This design was run with a modified .lib file in place of the original IHP SG13G2 PDK's. Gate delays, capacitances and power were changed (see the excerpt below), so these are not the results of the original IHP SG13G2. The PDK's .lef, .gds and wire RC files are unchanged.

File: src/rtl/midi_tx_scheduler.sv
// midi_tx_scheduler
// Grants one of two MIDI event requesters (note path, CC path), builds the
// 3-byte message and feeds it byte by byte into the MIDI UART using its
// send/ready handshake. Optional running-status compression drops a status
// byte equal to the last status byte actually transmitted.
//
// state     | meaning
// ----------+-----------------------------------------------------------
// IDLE      | no message in flight; arbitrate pending requests
// LOAD      | message captured; choose first byte (status or data 1)
// SEND      | wait for transmitter ready, then strobe the current byte
// WAIT_LOW  | wait for transmitter to drop ready (byte accepted)
// WAIT_HIGH | wait for ready to return (stop bit done); next byte or end
`timescale 1ns/1ps

module midi_tx_scheduler #(
  parameter bit RUNNING_STATUS = 1'b1
) (
  input  logic       clk,
  input  logic       rst,
  input  logic [3:0] channel,
  input  logic       note_req,
  input  logic       note_on,
  input  logic [6:0] note_num,
  input  logic [6:0] note_vel,
  output logic       note_ack,
  input  logic       cc_req,
  input  logic [6:0] cc_num,
  input  logic [6:0] cc_val,
  output logic       cc_ack,
  output logic [7:0] tx_data,
  output logic       tx_send,
  input  logic       tx_ready,
  output logic       busy
);

  typedef enum logic [2:0] {
    IDLE      = 3'd0,
    LOAD      = 3'd1,
    SEND      = 3'd2,
    WAIT_LOW  = 3'd3,
    WAIT_HIGH = 3'd4
  } state_t;

  state_t     state;
  logic [7:0] msg_status;
  logic [7:0] msg_d1;
  logic [7:0] msg_d2;
  logic [1:0] byte_idx;
  logic [7:0] last_status;
  // 1 = the CC requester was granted most recently, so the note path wins a tie
  logic       rr_last_cc;

  logic       grant_note;
  logic       grant_cc;
  logic [7:0] cur_byte;

  // Round-robin arbitration between the two requesters
  always_comb begin
    grant_note = note_req && (!cc_req || rr_last_cc);
    grant_cc   = cc_req && !grant_note;
  end

  // Select the message byte addressed by byte_idx
  always_comb begin
    cur_byte = msg_d2;
    if (byte_idx == 2'd0) begin
      cur_byte = msg_status;
    end else if (byte_idx == 2'd1) begin
      cur_byte = msg_d1;
    end
  end

  // Scheduler FSM with registered outputs and message buffer
  always_ff @(posedge clk or posedge rst) begin
    if (rst) begin
      state       <= IDLE;
      msg_status  <= 8'h00;
      msg_d1      <= 8'h00;
      msg_d2      <= 8'h00;
      byte_idx    <= 2'd0;
      last_status <= 8'h00;
      rr_last_cc  <= 1'b1;
      note_ack    <= 1'b0;
      cc_ack      <= 1'b0;
      tx_data     <= 8'h00;
      tx_send     <= 1'b0;
      busy        <= 1'b0;
    end else begin
      note_ack <= 1'b0;
      cc_ack   <= 1'b0;
      tx_send  <= 1'b0;
      case (state)
        IDLE: begin
          if (grant_note) begin
            note_ack   <= 1'b1;
            msg_status <= {1'b1, (note_on ? 3'b001 : 3'b000), channel};
            msg_d1     <= {1'b0, note_num};
            msg_d2     <= {1'b0, note_vel};
            rr_last_cc <= 1'b0;
            busy       <= 1'b1;
            state      <= LOAD;
          end else if (grant_cc) begin
            cc_ack     <= 1'b1;
            msg_status <= {4'hB, channel};
            msg_d1     <= {1'b0, cc_num};
            msg_d2     <= {1'b0, cc_val};
            rr_last_cc <= 1'b1;
            busy       <= 1'b1;
            state      <= LOAD;
          end
        end
        LOAD: begin
          // last_status resets to 0x00, which is never a valid status byte
          if (RUNNING_STATUS && (msg_status == last_status)) begin
            byte_idx <= 2'd1;
          end else begin
            byte_idx <= 2'd0;
          end
          state <= SEND;
        end
        SEND: begin
          if (tx_ready) begin
            tx_data <= cur_byte;
            tx_send <= 1'b1;
            if (byte_idx == 2'd0) begin
              last_status <= msg_status;
            end
            state <= WAIT_LOW;
          end
        end
        WAIT_LOW: begin
          if (!tx_ready) begin
            state <= WAIT_HIGH;
          end
        end
        WAIT_HIGH: begin
          if (tx_ready) begin
            if (byte_idx == 2'd2) begin
              busy  <= 1'b0;
              state <= IDLE;
            end else begin
              byte_idx <= byte_idx + 2'd1;
              state    <= SEND;
            end
          end
        end
        default: begin
          state <= IDLE;
        end
      endcase
    end
  end

endmodule
File: config.mk
export PLATFORM = ihp-sg13g2
export DESIGN_NAME = midi_tx_scheduler
export DESIGN_NICKNAME = d
export VERILOG_FILES = /design/src/rtl/midi_tx_scheduler.sv
export SDC_FILE = /design/constraint.sdc
export NUM_CORES = 1
export LEC_CHECK = 0
export ABC_AREA = 1
export CAP_MARGIN = 0
export CORE_ASPECT_RATIO = 1.4
export CORE_UTILIZATION = 45
export CTS_CLUSTER_DIAMETER = 200
export DETAILED_ROUTE_END_ITERATION = 10
export DONT_BUFFER_PORTS = 1
export LIB_FILES = /design/modified/sg13g2_stdcell_typ_1p20V_25C.lib
export SLEW_MARGIN = 40
export SYNTH_ARGS = -nofsm -noshare
export SYNTH_HDL_FRONTEND = slang
export SYNTH_SLANG_ARGS = --single-unit
File: constraint.sdc
create_clock -name clk -period 0.92 [get_ports clk]
set_input_delay 0.184 -clock clk [delete_from_list [all_inputs] [get_ports clk]]
set_output_delay 0.184 -clock clk [all_outputs]
set_load 0.05 [all_outputs]
File: ihp-sg13g2_excerpts/config.mk
# Excerpt of ihp-sg13g2/config.mk
# A value set with ?= is a default, which the design's own settings replace.
export DONT_USE_CELLS += \
sg13g2_lgcp_1 \
sg13g2_sighold \
sg13g2_slgcp_1 \
sg13g2_dfrbp_2
export CORE_MARGIN ?= 17.5
export PLACE_DENSITY ?= 0.65
export MIN_ROUTING_LAYER    ?= Metal2
export MAX_ROUTING_LAYER    ?= Metal5
File: ihp-sg13g2_excerpts/tech.lef
# Excerpt of ihp-sg13g2/lef/sg13g2_tech.lef
LAYER Metal2
  TYPE ROUTING ;
  DIRECTION VERTICAL ;
  PITCH 0.48 ;
  WIDTH 0.20 ;
END Metal2
LAYER Metal3
  TYPE ROUTING ;
  DIRECTION HORIZONTAL ;
  PITCH 0.42 ;
  WIDTH 0.20 ;
END Metal3
LAYER Metal4
  TYPE ROUTING ;
  DIRECTION VERTICAL ;
  PITCH 0.48 ;
  WIDTH 0.20 ;
END Metal4
LAYER Metal5
  TYPE ROUTING ;
  DIRECTION HORIZONTAL ;
  PITCH 0.42 ;
  WIDTH 0.20 ;
END Metal5
# Excerpt of ihp-sg13g2/lef/sg13g2_stdcell.lef
SITE CoreSite
  CLASS CORE ;
  SIZE 0.48 BY 3.78 ;
END CoreSite
File: ihp-sg13g2_excerpts/setRC.tcl
# Excerpt of ihp-sg13g2/setRC.tcl
# Resistance in kohm and capacitance in pF, per um of wire. Final timing uses extracted values instead.
set_layer_rc -layer Metal2 -resistance 2.53519E-03 -capacitance 1.69121E-04
set_layer_rc -layer Metal3 -resistance 1.54329E-03 -capacitance 1.82832E-04
set_layer_rc -layer Metal4 -resistance 6.31424E-04 -capacitance 1.66454E-04
set_layer_rc -layer Metal5 -resistance 6.84051E-04 -capacitance 8.57431E-05
set_wire_rc -signal -resistance 2.07259E-03 -capacitance 1.73072E-04
set_wire_rc -clock -resistance 2.48603E-03 -capacitance 1.44812E-04
File: ihp-sg13g2_excerpts/modified/cells.lib
/* modified .lib (not the original values) */
/* An excerpt, not the whole library; the values are the modified ones that the flow read. It holds,
   for a selection of cell families, the type with the most total area after synthesis of the first
   run. Some cells of the worst setup path after synthesis of the first run are included. Delay
   tables are given for some arcs of that path, cut to the rows and columns near its slews and
   loads. The other tables are samples, cut to their first index points. Everything else is left
   out. */
/* /design/modified/sg13g2_stdcell_typ_1p20V_25C.lib (modified) */
library (sg13g2_stdcell_typ_1p20V_25C) {
  delay_model : table_lookup;
  capacitive_load_unit (1,pf);
  leakage_power_unit : "1pW";
  time_unit : "1ns";
  voltage_unit : "1V";
  input_threshold_pct_fall : 50;
  input_threshold_pct_rise : 50;
  nom_voltage : 1.2;
  output_threshold_pct_fall : 50;
  output_threshold_pct_rise : 50;
  slew_lower_threshold_pct_fall : 20;
  slew_lower_threshold_pct_rise : 20;
  slew_upper_threshold_pct_fall : 80;
  slew_upper_threshold_pct_rise : 80;
  power_lut_template (POWER_7x7ds1) {
    variable_1 : input_transition_time;
    variable_2 : total_output_net_capacitance;
  }
  lu_table_template (TIMING_DELAY_7x7ds1) {
    variable_1 : input_net_transition;
    variable_2 : total_output_net_capacitance;
  }
  power_lut_template (passive_POWER_7x1ds1) {
    variable_1 : input_transition_time;
  }
  cell (sg13g2_a21oi_1) {
    area : 9.072;
    cell_leakage_power : 89.2921;
    pin (Y) {
      direction : "output";
      function : "!((A1*A2)+B1)";
      max_capacitance : 0.3;
      timing () {
        related_pin : "A1";
        timing_sense : negative_unate;
        timing_type : combinational;
        cell_rise (TIMING_DELAY_7x7ds1) {
          index_1 ("0.0186, 0.0966");
          index_2 ("0.001, 0.0234");
          values ( \
            "0.0455029, 0.173342", \
            "0.0704684, 0.204827" \
          );
        }
      }
    }
    pin (A1) {
      direction : "input";
      capacitance : 0.00277281;
      rise_capacitance : 0.00274705;
      fall_capacitance : 0.00279857;
    }
    pin (A2) {
      direction : "input";
      capacitance : 0.00280553;
      rise_capacitance : 0.00284815;
      fall_capacitance : 0.00276291;
    }
    pin (B1) {
      direction : "input";
      capacitance : 0.00264803;
      rise_capacitance : 0.0027129;
      fall_capacitance : 0.00258317;
    }
  }
  cell (sg13g2_buf_2) {
    area : 9.072;
    cell_leakage_power : 118.004;
    pin (X) {
      direction : "output";
      function : "A";
      max_capacitance : 0.6;
      timing () {
        related_pin : "A";
        timing_sense : positive_unate;
        timing_type : combinational;
        cell_rise (TIMING_DELAY_7x7ds1) {
          index_1 ("0.0186, 0.0966, 0.174");
          index_2 ("0.001, 0.0468, 0.078");
          values ( \
            "0.0487794, 0.109796, 0.147871", \
            "0.0813523, 0.143309, 0.181343", \
            "0.102428, 0.165673, 0.203765" \
          );
        }
      }
    }
    pin (A) {
      direction : "input";
      capacitance : 0.00188587;
      rise_capacitance : 0.00191736;
      fall_capacitance : 0.00185437;
    }
  }
  cell (sg13g2_buf_4) {
    area : 14.5152;
    pin (X) {
      direction : "output";
      function : "A";
      max_capacitance : 1.2;
      timing () {
        related_pin : "A";
        timing_sense : positive_unate;
        timing_type : combinational;
        cell_rise (TIMING_DELAY_7x7ds1) {
          index_1 ("0.0186, 0.0966");
          index_2 ("0.001, 0.0936");
          values ( \
            "0.0616505, 0.127431", \
            "0.0979289, 0.164738" \
          );
        }
      }
    }
    pin (A) {
      direction : "input";
      capacitance : 0.00266555;
      rise_capacitance : 0.00277862;
      fall_capacitance : 0.00255248;
    }
  }
  cell (sg13g2_dfrbpq_1) {
    area : 48.9888;
    cell_leakage_power : 403.308;
    pin (Q) {
      direction : "output";
      function : "IQ";
      max_capacitance : 0.3;
      timing () {
        related_pin : "CLK";
        timing_sense : non_unate;
        timing_type : rising_edge;
        cell_rise (TIMING_DELAY_7x7ds1) {
          index_1 ("0.0186, 0.0966");
          index_2 ("0.001, 0.0234, 0.039");
          values ( \
            "0.132865, 0.188323, 0.225141", \
            "0.164801, 0.220747, 0.257664" \
          );
        }
      }
    }
    pin (CLK) {
      direction : "input";
      capacitance : 0.00221574;
      rise_capacitance : 0.00237548;
      fall_capacitance : 0.00202938;
      internal_power () {
        rise_power (passive_POWER_7x1ds1) {
          index_1 ("0.0186, 0.0966");
          values ( \
            "0.00872697, 0.0084218" \
          );
        }
      }
    }
    pin (D) {
      direction : "input";
      capacitance : 0.0011357;
      rise_capacitance : 0.00112762;
      fall_capacitance : 0.00114378;
    }
    pin (RESET_B) {
      direction : "input";
      capacitance : 0.00406933;
      rise_capacitance : 0.00407727;
      fall_capacitance : 0.0040627;
    }
    ff (IQ,IQN) {
      clear : "RESET_B'";
      clocked_on : "CLK";
      next_state : "D";
    }
  }
  cell (sg13g2_inv_1) {
    area : 5.4432;
    cell_leakage_power : 47.8824;
    pin (Y) {
      direction : "output";
      function : "!(A)";
      max_capacitance : 0.3;
      timing () {
        related_pin : "A";
        timing_sense : negative_unate;
        timing_type : combinational;
        cell_rise (TIMING_DELAY_7x7ds1) {
          index_1 ("0.0186, 0.0966");
          index_2 ("0.001, 0.0234");
          values ( \
            "0.013984, 0.0577299", \
            "0.0270867, 0.0866177" \
          );
        }
      }
    }
    pin (A) {
      direction : "input";
      capacitance : 0.00232263;
      rise_capacitance : 0.00236455;
      fall_capacitance : 0.00228073;
    }
  }
  cell (sg13g2_mux2_2) {
    area : 19.9584;
    cell_leakage_power : 346.407;
    pin (X) {
      direction : "output";
      function : "(!S*A0)+(S*A1)";
      max_capacitance : 0.6;
      timing () {
        related_pin : "A0";
        timing_sense : positive_unate;
        timing_type : combinational;
        cell_rise (TIMING_DELAY_7x7ds1) {
          index_1 ("0.0186, 0.0966");
          index_2 ("0.001, 0.0468, 0.078");
          values ( \
            "0.0657083, 0.122466, 0.154741", \
            "0.093213, 0.150298, 0.182519" \
          );
        }
      }
    }
    pin (A0) {
      direction : "input";
      capacitance : 0.00221766;
      rise_capacitance : 0.00224924;
      fall_capacitance : 0.00218608;
    }
    pin (A1) {
      direction : "input";
      capacitance : 0.00230022;
      rise_capacitance : 0.0023319;
      fall_capacitance : 0.00226853;
    }
    pin (S) {
      direction : "input";
      capacitance : 0.00403374;
      rise_capacitance : 0.00407088;
      fall_capacitance : 0.0039966;
    }
  }
  cell (sg13g2_nand2_1) {
    area : 7.2576;
    cell_leakage_power : 100.745;
    pin (Y) {
      direction : "output";
      function : "!(A*B)";
      max_capacitance : 0.3;
      timing () {
        related_pin : "A";
        timing_sense : negative_unate;
        timing_type : combinational;
        cell_rise (TIMING_DELAY_7x7ds1) {
          index_1 ("0.0186, 0.0966, 0.174");
          index_2 ("0.001, 0.0234");
          values ( \
            "0.0231724, 0.0885975", \
            "0.0445797, 0.132103", \
            "0.0552629, 0.166574" \
          );
        }
      }
      internal_power () {
        related_pin : "B";
        rise_power (POWER_7x7ds1) {
          index_1 ("0.0186, 0.0966");
          index_2 ("0.001, 0.0234, 0.039");
          values ( \
            "0.00140025, 0.00150616, 0.00148844", \
            "0.00129074, 0.00140844, 0.00141217" \
          );
        }
      }
    }
    pin (A) {
      direction : "input";
      capacitance : 0.00219331;
      rise_capacitance : 0.00222501;
      fall_capacitance : 0.00216161;
    }
    pin (B) {
      direction : "input";
      capacitance : 0.00226337;
      rise_capacitance : 0.00235298;
      fall_capacitance : 0.00217375;
    }
  }
  cell (sg13g2_nor2_1) {
    area : 7.2576;
    cell_leakage_power : 58.8757;
    pin (Y) {
      direction : "output";
      function : "!(A+B)";
      max_capacitance : 0.3;
    }
    pin (A) {
      direction : "input";
      capacitance : 0.0026758;
      rise_capacitance : 0.00265072;
      fall_capacitance : 0.00270088;
    }
    pin (B) {
      direction : "input";
      capacitance : 0.00256877;
      rise_capacitance : 0.00263364;
      fall_capacitance : 0.0025039;
    }
  }
  cell (sg13g2_nor2b_1) {
    area : 9.072;
    pin (Y) {
      direction : "output";
      function : "!(A+!B_N)";
      max_capacitance : 0.3;
      timing () {
        related_pin : "A";
        timing_sense : negative_unate;
        timing_type : combinational;
        cell_rise (TIMING_DELAY_7x7ds1) {
          index_1 ("0.0186, 0.0966, 0.174");
          index_2 ("0.001, 0.0234");
          values ( \
            "0.0286108, 0.136151", \
            "0.0471858, 0.164722", \
            "0.0571992, 0.19181" \
          );
        }
      }
    }
    pin (A) {
      direction : "input";
      capacitance : 0.00257266;
      rise_capacitance : 0.00263769;
      fall_capacitance : 0.00250763;
    }
    pin (B_N) {
      direction : "input";
      capacitance : 0.00199402;
      rise_capacitance : 0.00202059;
      fall_capacitance : 0.00196745;
    }
  }
  cell (sg13g2_o21ai_1) {
    area : 9.072;
    cell_leakage_power : 88.648;
    pin (Y) {
      direction : "output";
      function : "!((A1+A2)*B1)";
      max_capacitance : 0.3;
      timing () {
        related_pin : "A2";
        timing_sense : negative_unate;
        timing_type : combinational;
        cell_rise (TIMING_DELAY_7x7ds1) {
          index_1 ("0.0186, 0.0966");
          index_2 ("0.001, 0.0234, 0.039");
          values ( \
            "0.0532203, 0.196891, 0.2946", \
            "0.0799866, 0.229313, 0.327342" \
          );
        }
      }
      internal_power () {
        related_pin : "B1";
        rise_power (POWER_7x7ds1) {
          index_1 ("0.0186, 0.0966, 0.174");
          index_2 ("0.001, 0.0234");
          values ( \
            "0.00141543, 0.00184466", \
            "0.00128725, 0.0016474", \
            "0.00141118, 0.0015265" \
          );
        }
      }
    }
    pin (A1) {
      direction : "input";
      capacitance : 0.0028321;
      rise_capacitance : 0.00290991;
      fall_capacitance : 0.00275429;
    }
    pin (A2) {
      direction : "input";
      capacitance : 0.0028061;
      rise_capacitance : 0.00296313;
      fall_capacitance : 0.00264907;
    }
    pin (B1) {
      direction : "input";
      capacitance : 0.00269609;
      rise_capacitance : 0.00277168;
      fall_capacitance : 0.0026205;
    }
  }
  cell (sg13g2_xnor2_1) {
    area : 14.5152;
    cell_leakage_power : 155.814;
    pin (Y) {
      direction : "output";
      function : "!(A^B)";
      max_capacitance : 0.3;
      timing () {
        related_pin : "A";
        timing_sense : non_unate;
        timing_type : combinational;
        cell_rise (TIMING_DELAY_7x7ds1) {
          index_1 ("0.0186, 0.0966, 0.174");
          index_2 ("0.001, 0.0234");
          values ( \
            "0.0375333, 0.128626", \
            "0.0565371, 0.150822", \
            "0.0683426, 0.169993" \
          );
        }
      }
    }
    pin (A) {
      direction : "input";
      capacitance : 0.00421634;
      rise_capacitance : 0.00424124;
      fall_capacitance : 0.00419145;
    }
    pin (B) {
      direction : "input";
      capacitance : 0.00381623;
      rise_capacitance : 0.00383221;
      fall_capacitance : 0.00380026;
    }
  }
}
# results with the modified .lib
# After elaboration in Yosys (flattened, before gate mapping)
# Cells that the tools add are included.
dict set report classes {
  eq_ne 13
  mux 33
  n_addsub 1
  n_reduce_logical 16
}
# op n
set ops {}
lappend ops {{8-bit two-way mux} 8}
lappend ops {{3-bit two-way mux} 5}
lappend ops {{3-bit case mux with 5 select lines} 1}
lappend ops {{1-bit two-way mux} 14}
lappend ops {{2-bit inequality test, second input constant} 5}
lappend ops {{8-bit == test} 1}
lappend ops {{4-bit AND reduction} 2}
lappend ops {{3-bit by 2-bit == test with 1-bit output, second input constant} 2}
lappend ops {{2-bit two-way mux} 3}
lappend ops {{3-bit AND reduction} 2}
lappend ops {{2-bit nonzero test} 3}
lappend ops {{2-bit case mux with 2 select lines} 1}
lappend ops {{2-bit AND reduction} 2}
lappend ops {{3-bit by 1-bit == test with 1-bit output, second input constant} 1}
lappend ops {{3-bit == test, second input constant} 1}
lappend ops {{3-bit logical NOT} 1}
lappend ops {{3-bit inequality test, second input constant} 1}
lappend ops {{2-bit by 1-bit adder with 2-bit output, second input constant} 1}
lappend ops {{2-bit by 1-bit == test with 1-bit output, second input constant} 1}
lappend ops {{2-bit == test, second input constant} 1}
lappend ops {{1-bit logical AND} 2}
lappend ops {{1-bit logical NOT} 2}
lappend ops {{2-bit logical NOT} 1}
lappend ops {{1-bit case mux with 2 select lines} 1}
lappend ops {{1-bit logical OR} 1}
dict set report word_totals {
  in_bits 38
  output_inout_bits 12
  word_cells 75
  ff_bits 50
}

# Depth between registers and ports, before layout
# Gate-level depths: netlist of the first run.
dict set report depth {
  ltp_word 8
  depth_mapped 9
  depth_no_buf 8
}

# Least setup slack after synthesis of the first run
# Ideal clock, no wire load.
dict set report synth_timing {
  path_type {input -> register}
  start {in cc_req}
  end {reg msg_d1[3]}
  setup_ns 0.106
  path_slack_ns 0.220
  path_buffers 2
  arrival_time_ns 0.594
  t_required_ns 0.814
  stages 7
  path_cell_list {inv_1 > nor2_1 > nor2b_1 > buf_2 > buf_4 > o21ai_1 > o21ai_1}
}
dict set report synth_via {
  elab_chain_cells 7
  word_cells_on_any_way 8
  classes_between {mux: 1; reduce/logical: 7}
}
# item line_no
set synth_lines {}
lappend synth_lines {{start: declaration} 27} ;# input logic cc_req,
lappend synth_lines {{1-bit logical NOT} 60} ;# grant_note = note_req && (!cc_req || rr_last_cc);
lappend synth_lines {{1-bit logical OR} 60}
lappend synth_lines {{1-bit logical AND} 60}
lappend synth_lines {{1-bit logical NOT} 61} ;# grant_cc = cc_req && !grant_note;
lappend synth_lines {{1-bit logical AND} 61}
lappend synth_lines {{2-bit nonzero test (no line)} -}
lappend synth_lines {{2-bit AND reduction (no line)} -}
lappend synth_lines {{end signal: assignment} 98} ;# msg_d1 <= {1'b0, note_num};
lappend synth_lines {{end signal: assignment} 106} ;# msg_d1 <= {1'b0, cc_num};
lappend synth_lines {{end: declaration} 47} ;# logic [7:0] msg_d1;
# Parallel ways exist; a longest one is shown, timed or not.
# A chain may end at the register's enable or synchronous reset.

# Worst setup path after layout of the first run
dict set report layout_timing {
  start {reg state[2]}
  end {reg tx_data[3]}
}
dict set report layout_via {
  elab_chain_cells 2
}
# item line_no
set layout_lines {}
lappend layout_lines {{start: declaration} 45} ;# state_t state;
lappend layout_lines {{start signal: assignment} 77} ;# state <= IDLE;
lappend layout_lines {{start signal: assignment} 102} ;# state <= LOAD;
lappend layout_lines {{start signal: assignment} 110} ;# state <= LOAD;
lappend layout_lines {{3-bit by 2-bit == test with 1-bit output} 93} ;# case (state)
lappend layout_lines {{2-bit AND reduction (no line)} -}
lappend layout_lines {{end signal: assignment} 124} ;# tx_data <= cur_byte;
lappend layout_lines {{end: declaration} 31} ;# output logic [7:0] tx_data,
# No other way between the ends.

# The excerpt's cells in the synthesized netlist of the first run
# lib_cell n area_um2
set synth_cell_usage {}
lappend synth_cell_usage {dfrbpq_1 46 2253.5}
lappend synth_cell_usage {nand2_1 55 399.2}
lappend synth_cell_usage {o21ai_1 31 281.2}
lappend synth_cell_usage {inv_1 43 234.1}
lappend synth_cell_usage {a21oi_1 24 217.7}
lappend synth_cell_usage {nor2_1 29 210.5}
lappend synth_cell_usage {xnor2_1 7 101.6}
lappend synth_cell_usage {buf_2 7 63.5}
lappend synth_cell_usage {nor2b_1 4 36.3}
lappend synth_cell_usage {mux2_2 1 20.0}
lappend synth_cell_usage {buf_4 1 14.5}
lappend synth_cell_usage {{other types (11)} 33 357.4}
lappend synth_cell_usage {total 281 4189.4}

# Slew, load and delay along the worst setup path after synthesis of the first run
# Ideal clock, no wire load.
dict set report synth_path_start {
  path_type {input -> register}
  input_arrival_ns 0.1840
}
# lib_cell pins edge_in_out input_slew_ns fanout load_cap_pF arc_delay_ns
set synth_arcs {}
lappend synth_arcs {inv_1 {A -> Y} {fall -> rise} 0.0000 2 0.0053 0.0185}
lappend synth_arcs {nor2_1 {A -> Y} {rise -> fall} 0.0176 1 0.0025 0.0229}
lappend synth_arcs {nor2b_1 {A -> Y} {fall -> rise} 0.0152 3 0.0075 0.0589}
lappend synth_arcs {buf_2 {A -> X} {rise -> rise} 0.0647 10 0.0268 0.1028}
lappend synth_arcs {buf_4 {A -> X} {rise -> rise} 0.0577 10 0.0296 0.1003}
lappend synth_arcs {o21ai_1 {A2 -> Y} {rise -> fall} 0.0414 1 0.0026 0.0485}
lappend synth_arcs {o21ai_1 {A2 -> Y} {fall -> rise} 0.0312 1 0.0011 0.0584}
dict set report synth_capture {
  arrival_time_ns 0.5943
  t_required_ns 0.8144
  path_slack_ns 0.2201
}

# results with the modified .lib
==> summary.txt, run 1 <==
Route
  • Routed length per instance: 22.1 microns
  • Via count: 1769
  • DRC viols: 0
  • Detail Route Antenna Nets: 0
  • Vias per cell: 5.71
  • Pre-antenna DRT Iters: 4
  • Final wirelength: 6870 microns
  • Initial DRC count: 93

Clocking
  • CTS Buffer Depth: 2
  • Num CTS Buffers: 9
  • Clock Sinks: 46
  • CTS tree: done
  • Clock Latency Late Sink: 0.19 ns
  • Hold Buf Count CTS: 0
  • Clock transition at path regs: 0.04 ns
  • H-tree depth: 3
  • Clock root buffer: buf_4

Final layout
  • Diode count: 0
  • Final Instance Area: 4420 sq um
  • Seq. cell area: 2250 sq um
  • Fillers: 551
  • Footprint of the multi-input gates: 1570 sq um
  • Layout area overhead: 5.59%
  • Fraction of layout cells with a size suffix above 1: 8.39%
  • Fin nets: 348

Logic synthesis
  • Synthesized instance count: 281
  • Syn Nets: 319
  • Yosys warns: 1
  • Predominant post-synthesis flop cell: dfrbpq_1
  • Register area share after synthesis: 53.8%
  • Post-synth cell types: 22
  • Post-synthesis cell area: 4190 sq um
  • Avg Cell Area, Syn: 14.9 sq um
  • Synth Register Bits: 46

Global route
  • Total GRT Usage: 5.91%
  • Total grt overflow: 0
  • Largest net degree at the start of global routing: 9
  • Vias in the first global route: 1841
  • First-pass GRT wire length: 11300 microns
  • Antenna violations before repair: 0

Timing
  • Slew Viols, Final: 0
  • Worst setup margin: 0.110 ns
  • Unrepaired setup endpoints after global routing: yes
  • Min Hold Slack: 0.0749 ns
  • Period utilization: 88.1%
  • Minimum clock period: 0.810 ns
  • Fin Clk Skew: 0.00381 ns
  • Max-fanout violation count: 0
  • Setup TNS: 0 ns
  • Final Hold Vio Count: 0
  • Worst slew pin tran: 0.222 ns
  • Max Clock Freq: 1.23 GHz
  • Setup violators final: 0
  • Slew margin rel.: 91.1%

Placed design
  • Worst slack, placed: 0.0641 ns
  • Final GP Congestion: 0.507
  • Post-detail-place hpwl: 5630 microns
  • I/O Buffers: 0
  • Cell Area, Placed: 4280 sq um

Critical path
  • Crit path cell chain: nor2_2 -> nand2_2 -> nor2_2 -> nand2_2 -> buf_2 -> nor2_1 -> nand2b_1
  • Critical path class: reg2reg
  • Crit path DAT: 0.90 ns
  • Worst Path Required: 1.01 ns
  • Crit Path Max Fanout: 7
  • Critical Path Start Type: flop
  • CP max stage delay: 0.20 ns
  • Crit end category: flop
  • Worst path slowest cell: dfrbpq_1

Floorplanning
  • Die width: 117 microns
  • Die H: 149 microns
  • Core area: 8890 sq um
  • Core Rows: 29
  • Die area: 17400 sq um
  • Tap cells: 0
  • IO Pins: 50
  • Initial Util: 47.1%

Power
  • Power Density: 1270 nW/um^2
  • Max VDD drop: 13200 uV
  • LEAKAGE: 325 nW
  • Total Power: 5.62 mW

Hold path
  • Hold Crit Class: in2reg

Run status
  • Status: complete, no violations

Run
  • Maxcap violations: 0
==> layout make-up <==
| type | instances | share of cell area, % |
|---|---|---|
| Multi-Input combinational cell | 181 | 35.6 |
| Sequential cell | 46 | 50.9 |
| Clock buffer | 9 | 2.95 |
| Timing Repair Buffer | 29 | 5.00 |
| Clock inverter | 2 | 0.246 |
| Inverter | 43 | 5.29 |
==> placed cells by master (no fill, tap or decap), types with 2 or more instances in the layout <==
| master | n |
|---|---|
| a21o_1 | 2 |
| a22oi_1 | 2 |
| nand3_1 | 5 |
| nand2_2 | 4 |
| buf_4 | 9 |
| nand2_1 | 54 |
| nand2b_1 | 5 |
| buf_1 | 23 |
| a21oi_1 | 24 |
| nor2b_1 | 4 |
| nor3_1 | 6 |
| dfrbpq_1 | 46 |
| o21ai_1 | 31 |
| xnor2_1 | 7 |
| buf_2 | 6 |
| nor2_1 | 29 |
| nor2_2 | 5 |
| inv_1 | 45 |
==> registers in the layout, indices dropped and copies added (netlist names) <==
| register | count |
|---|---|
| cc_ack | 1 |
| tx_send | 1 |
| rr_last_cc | 1 |
| busy | 1 |
| msg_status | 7 |
| msg_d2 | 7 |
| last_status | 7 |
| state | 3 |
| note_ack | 1 |
| msg_d1 | 7 |
| byte_idx | 2 |
| tx_data | 8 |
==> path summary, 6_finish.rpt <==
| path | start | endpoint | slack (ns) | cells after the start |
|---|---|---|---|---|
| min reg2reg | msg_d1[4] | msg_d1[4] | 0.24 | 2 |
| max | state[2] | tx_data[3] | 0.11 | 7 |
| min in group asynchronous | rst | byte_idx[0] | 0.19 | 1 |
| max reg2reg | state[2] | tx_data[3] | 0.11 | 7 |
| min | cc_req | cc_ack | 0.07 | 2 |
| max in group asynchronous | rst | msg_d1[3] | 0.50 | 3 |
==> layer usage <==
metal,up-vias,GRT usage [%],routed length [microns]
Metal3,30,8.29,2830
Metal4,0,0,161
Metal5,-,0,0
Metal1,985,-,-
Metal2,754,16.5,3870
==> cells in the mapped netlist, drive strengths merged, types with 2 or more instances <==
library cell / n / area (sq um)
nand2b: 5 / 45.4
a21o: 2 / 25.4
nand3: 5 / 45.4
dfrbpq: 46 / 2250
nor2: 34 / 265
xnor2: 7 / 102
nor3: 6 / 54.4
buf: 11 / 132
inv: 43 / 234
a21oi: 24 / 218
nand2: 58 / 432
nor2b: 5 / 49.0
a22oi: 2 / 21.7
o21ai: 31 / 281
==> logic make-up (layout without fill, tap and decap cells) <==
| family | after synthesis | count (layout) | synth area share (%) |
|---|---|---|---|
| buffers and inverters | 54 | 83 | 8.75 |
| xor gates and xnor gates | 7 | 7 | 2.43 |
| DFF | 46 | 46 | 53.8 |
| muxes | 1 | 1 | 0.476 |
| AOI/OAI and AO/OA | 59 | 59 | 13.0 |
| and+or+nand+nor | 114 | 114 | 21.5 |
==> power breakdown <==
group	internal, mW	total, mW	switching, mW
registers	3.10	3.77	0.660
logic	0.455	1.30	0.842
clock network	0.191	0.556	0.365
==> worst max-delay path, delay by kind of cell, from the launching register on <==
kind          cells  cell delay (ns)
flops             1             0.20
simple gates      6             0.42
buf+inv           1             0.10
==> stage by stage <==
step / instances / util, %
CTS: 310 / 49.7
global placement: 299 / 48.1
global route: 310 / 49.7
finish: 310 / 49.7
floorplan: 281 / -
detailed placement: 299 / 48.1
==> timing repair <==
action / in CTS / in global routing
resized for setup: 0 / 2
setup buffers: 0 / 0
endpoints found under the setup margin: 0 / 8
No activity file was read; power rests on OpenSTA's default activity.
==> run 2, diff against run 1 <==
--- a/config.mk
+++ b/config.mk
@@ -8,7 +8,7 @@
 export ABC_AREA = 1
 export CAP_MARGIN = 0
 export CORE_ASPECT_RATIO = 1.4
-export CORE_UTILIZATION = 45
+export CORE_UTILIZATION = 40
 export CTS_CLUSTER_DIAMETER = 200
 export DETAILED_ROUTE_END_ITERATION = 10
 export DONT_BUFFER_PORTS = 1
# results with the modified .lib
==> summary.txt, run 2 (synthesis results as in run 1) <==
Run status
  • Status: complete, no violations (unchanged)

Floorplanning
  • Die H: 156 microns (was 149 microns)
  • Core area: 10100 sq um (was 8890 sq um)
  • Tap cells: 0 (unchanged)
  • Core Rows: 31 (was 29)
  • IO Pins: 50 (unchanged)
  • Initial Util: 41.6% (was 47.1%)
  • Die width: 121 microns (was 117 microns)
  • Die area: 19000 sq um (was 17400 sq um)

Final layout
  • Largest register FFs: 8 (unchanged)
  • Fraction of layout cells with a size suffix above 1: 8.57% (was 8.39%)
  • Biggest register: tx_data (unchanged)
  • Layout area overhead: 6.76% (was 5.59%)
  • Fin nets: 353 (was 348)
  • Diode count: 0 (unchanged)
  • Most common cell after layout, fill and taps aside: nand2_1 (unchanged)
  • Layout Cells excl Fill: 315 (was 310)
  • Most frequent cells in the layout: 54 x nand2_1, 46 x dfrbpq_1, 45 x inv_1 (unchanged)

Power
  • Clock Power Share: 9.7% (was 9.9%)
  • Switching share of power: 33.3% (was 33.2%)
  • Max VDD drop: 10900 uV (was 13200 uV)
  • Combinational power share: 23.2% (was 23.1%)
  • LEAKAGE: 407 nW (was 325 nW)
  • Power Density: 1260 nW/um^2 (was 1270 nW/um^2)
  • Sw Pwr: 1.88 mW (was 1.87 mW)
  • Total Power: 5.64 mW (was 5.62 mW)
  • Int Pwr: 3.76 mW (was 3.75 mW)
  • Sequential share of power: 67.1% (was 67.0%)

Clocking
  • Hold Buf Count CTS: 0 (unchanged)
  • Num CTS Buffers: 9 (unchanged)
  • Clock transition at path regs: 0.03 ns (was 0.04 ns)
  • CTS Buffer Depth: 2 (unchanged)
  • Clock root buffer: buf_4 (unchanged)
  • CTS tree: done (unchanged)
  • Clock Sinks: 46 (unchanged)
  • H-tree depth: 3 (unchanged)
  • Clock Latency Late Sink: 0.18 ns (was 0.19 ns)

Timing
  • Setup TNS: 0 ns (unchanged)
  • Unrepaired setup endpoints after global routing: no (was yes)
  • Period utilization: 91.4% (was 88.1%)
  • Max-fanout violation count: 0 (unchanged)
  • Fin Clk Skew: 0.00407 ns (was 0.00381 ns)
  • Slew Viols, Final: 0 (unchanged)
  • Final Hold Vio Count: 0 (unchanged)
  • Worst slew pin tran: 0.222 ns (about the same)
  • Max Clock Freq: 1.19 GHz (was 1.23 GHz)
  • Setup violators final: 0 (unchanged)
  • Minimum clock period: 0.841 ns (was 0.810 ns)
  • Slew margin rel.: 91.1% (about the same)

Hold path
  • Hold endpoint: msg_status[4] (was cc_ack)
  • Hold path depth: 2 (unchanged)
  • Worst Hold Launch: note_on (was cc_req)
  • Hold Crit Class: in2reg (unchanged)

Global route
  • Vias in the first global route: 1794 (was 1841)
  • Largest net degree at the start of global routing: 9 (unchanged)
  • Layer with the highest usage: Metal2 (unchanged)
  • GR Util Metal2: 13.6% (was 16.5%)
  • Grt Metal3 use: 7.93% (was 8.29%)
  • First-pass GRT wire length: 10700 microns (was 11300 microns)
  • Total GRT Usage: 5.23% (was 5.91%)
  • Antenna violations before repair: 0 (unchanged)
  • Total grt overflow: 0 (unchanged)
  • Metal4 Use GR: 0% (unchanged)

Critical path
  • Worst Path Required: 1.00 ns (was 1.01 ns)
  • Crit Path Max Fanout: 7 (unchanged)
  • R2R cell count: 7 (unchanged)
  • Worst R2R Setup Slack: 0.08 ns (was 0.11 ns)
  • Crit path DAT: 0.92 ns (was 0.90 ns)
  • R2r endpoint: tx_data[1] (was tx_data[3])
  • Critical path class: reg2reg (unchanged)
  • Critical Path Start Type: flop (unchanged)
  • Crit end category: flop (unchanged)
  • RR Startpoint: state[2] (unchanged)

Route
  • Initial DRC count: 78 (was 93)
  • Pre-antenna DRT Iters: 4 (unchanged)
  • Vias per cell: 5.69 (was 5.71)
  • Detail Route Antenna Nets: 0 (unchanged)
  • Via count: 1792 (was 1769)
  • DRC viols: 0 (unchanged)
  • Final wirelength: 6900 microns (was 6870 microns)
  • Routed length per instance: 21.9 microns (was 22.1 microns)

Placed design
  • DP Cell Count: 299 (unchanged)
  • Final GP Congestion: 0.513 (was 0.507)
  • Post-detail-place hpwl: 5630 microns (about the same)
  • I/O Buffers: 0 (unchanged)

Run
  • Maxcap violations: 0 (unchanged)
## run 2: cell count changes in the layout (fill, tap and decap cells not counted), sizes merged
| cell | before | now |
|---|---|---|
| buf | 38 | 43 |
## run 2: per-stage QoR
step / util (%) / hold WS [ns] / cell area (sq um) / setup WS (ns)
floorplan: - / 0.226 / 4190 / 0.143
global placement: 42.5 / 0.236 / 4280 / 0.0661
detailed placement: 42.5 / 0.238 / 4280 / 0.0390
CTS: 43.9 / 0.0818 / 4420 / 0.0117
global route: 44.4 / 0.0695 / 4470 / 0.00152
finish: 44.4 / 0.0921 / 4470 / 0.0791
## run 2: layout make-up
type | count | area (sq um)
Clock buffer | 9 | 131
Clock inverter | 2 | 10.9
Fill cell | 633 | 5600
Inverter | 43 | 234
Multi-Input combinational cell | 181 | 1590
Sequential cell | 46 | 2250
Timing Repair Buffer | 34 | 256
## run 2: timing repair
action,4_1_cts,5_1_grt
resized for setup,0,3
endpoints found under the setup margin,0,9
endpoints found under the hold margin,0,0
setup buffers,0,5
## run 2: power groups by stage
stage	logic [mW]	clock network [mW]	registers (mW)
after floorplan	0.992	0	3.67
after global placement	1.25	0	3.80
after detailed placement	1.28	0	3.82
after CTS	1.29	0.574	3.80
after global routing	1.56	0.647	3.87
final	1.31	0.547	3.78
## run 2: critical path, stage by stage, from the launching register on
cell and delay (ns):
dfrbpq_1 0.20, nor2_2 0.07, nand2_2 0.06, nor2_2 0.06, nand2_2 0.08, buf_2 0.11
nor2_1 0.08, nand2b_1 0.08
## run 2: how the worst max path moves through the flow
| stage | startpoint | depth (start not counted) | end |
|---|---|---|---|
| final | state[2] | 7 | tx_data[1] |
| after global routing | rr_last_cc | 8 | msg_status[2] |
| after floorplan | rst | 1 | busy |
| after global placement | state[2] | 5 | tx_data[1] |
| after detailed placement | state[1] | 6 | tx_data[2] |
| after CTS | state[1] | 6 | tx_data[1] |
## run 2: per-layer routing
layer / vias to the layer above / wire length, microns
Metal2: 792 / 4080
Metal5: - / 0
Metal3: 12 / 2790
Metal4: 0 / 30
Metal1: 988 / -
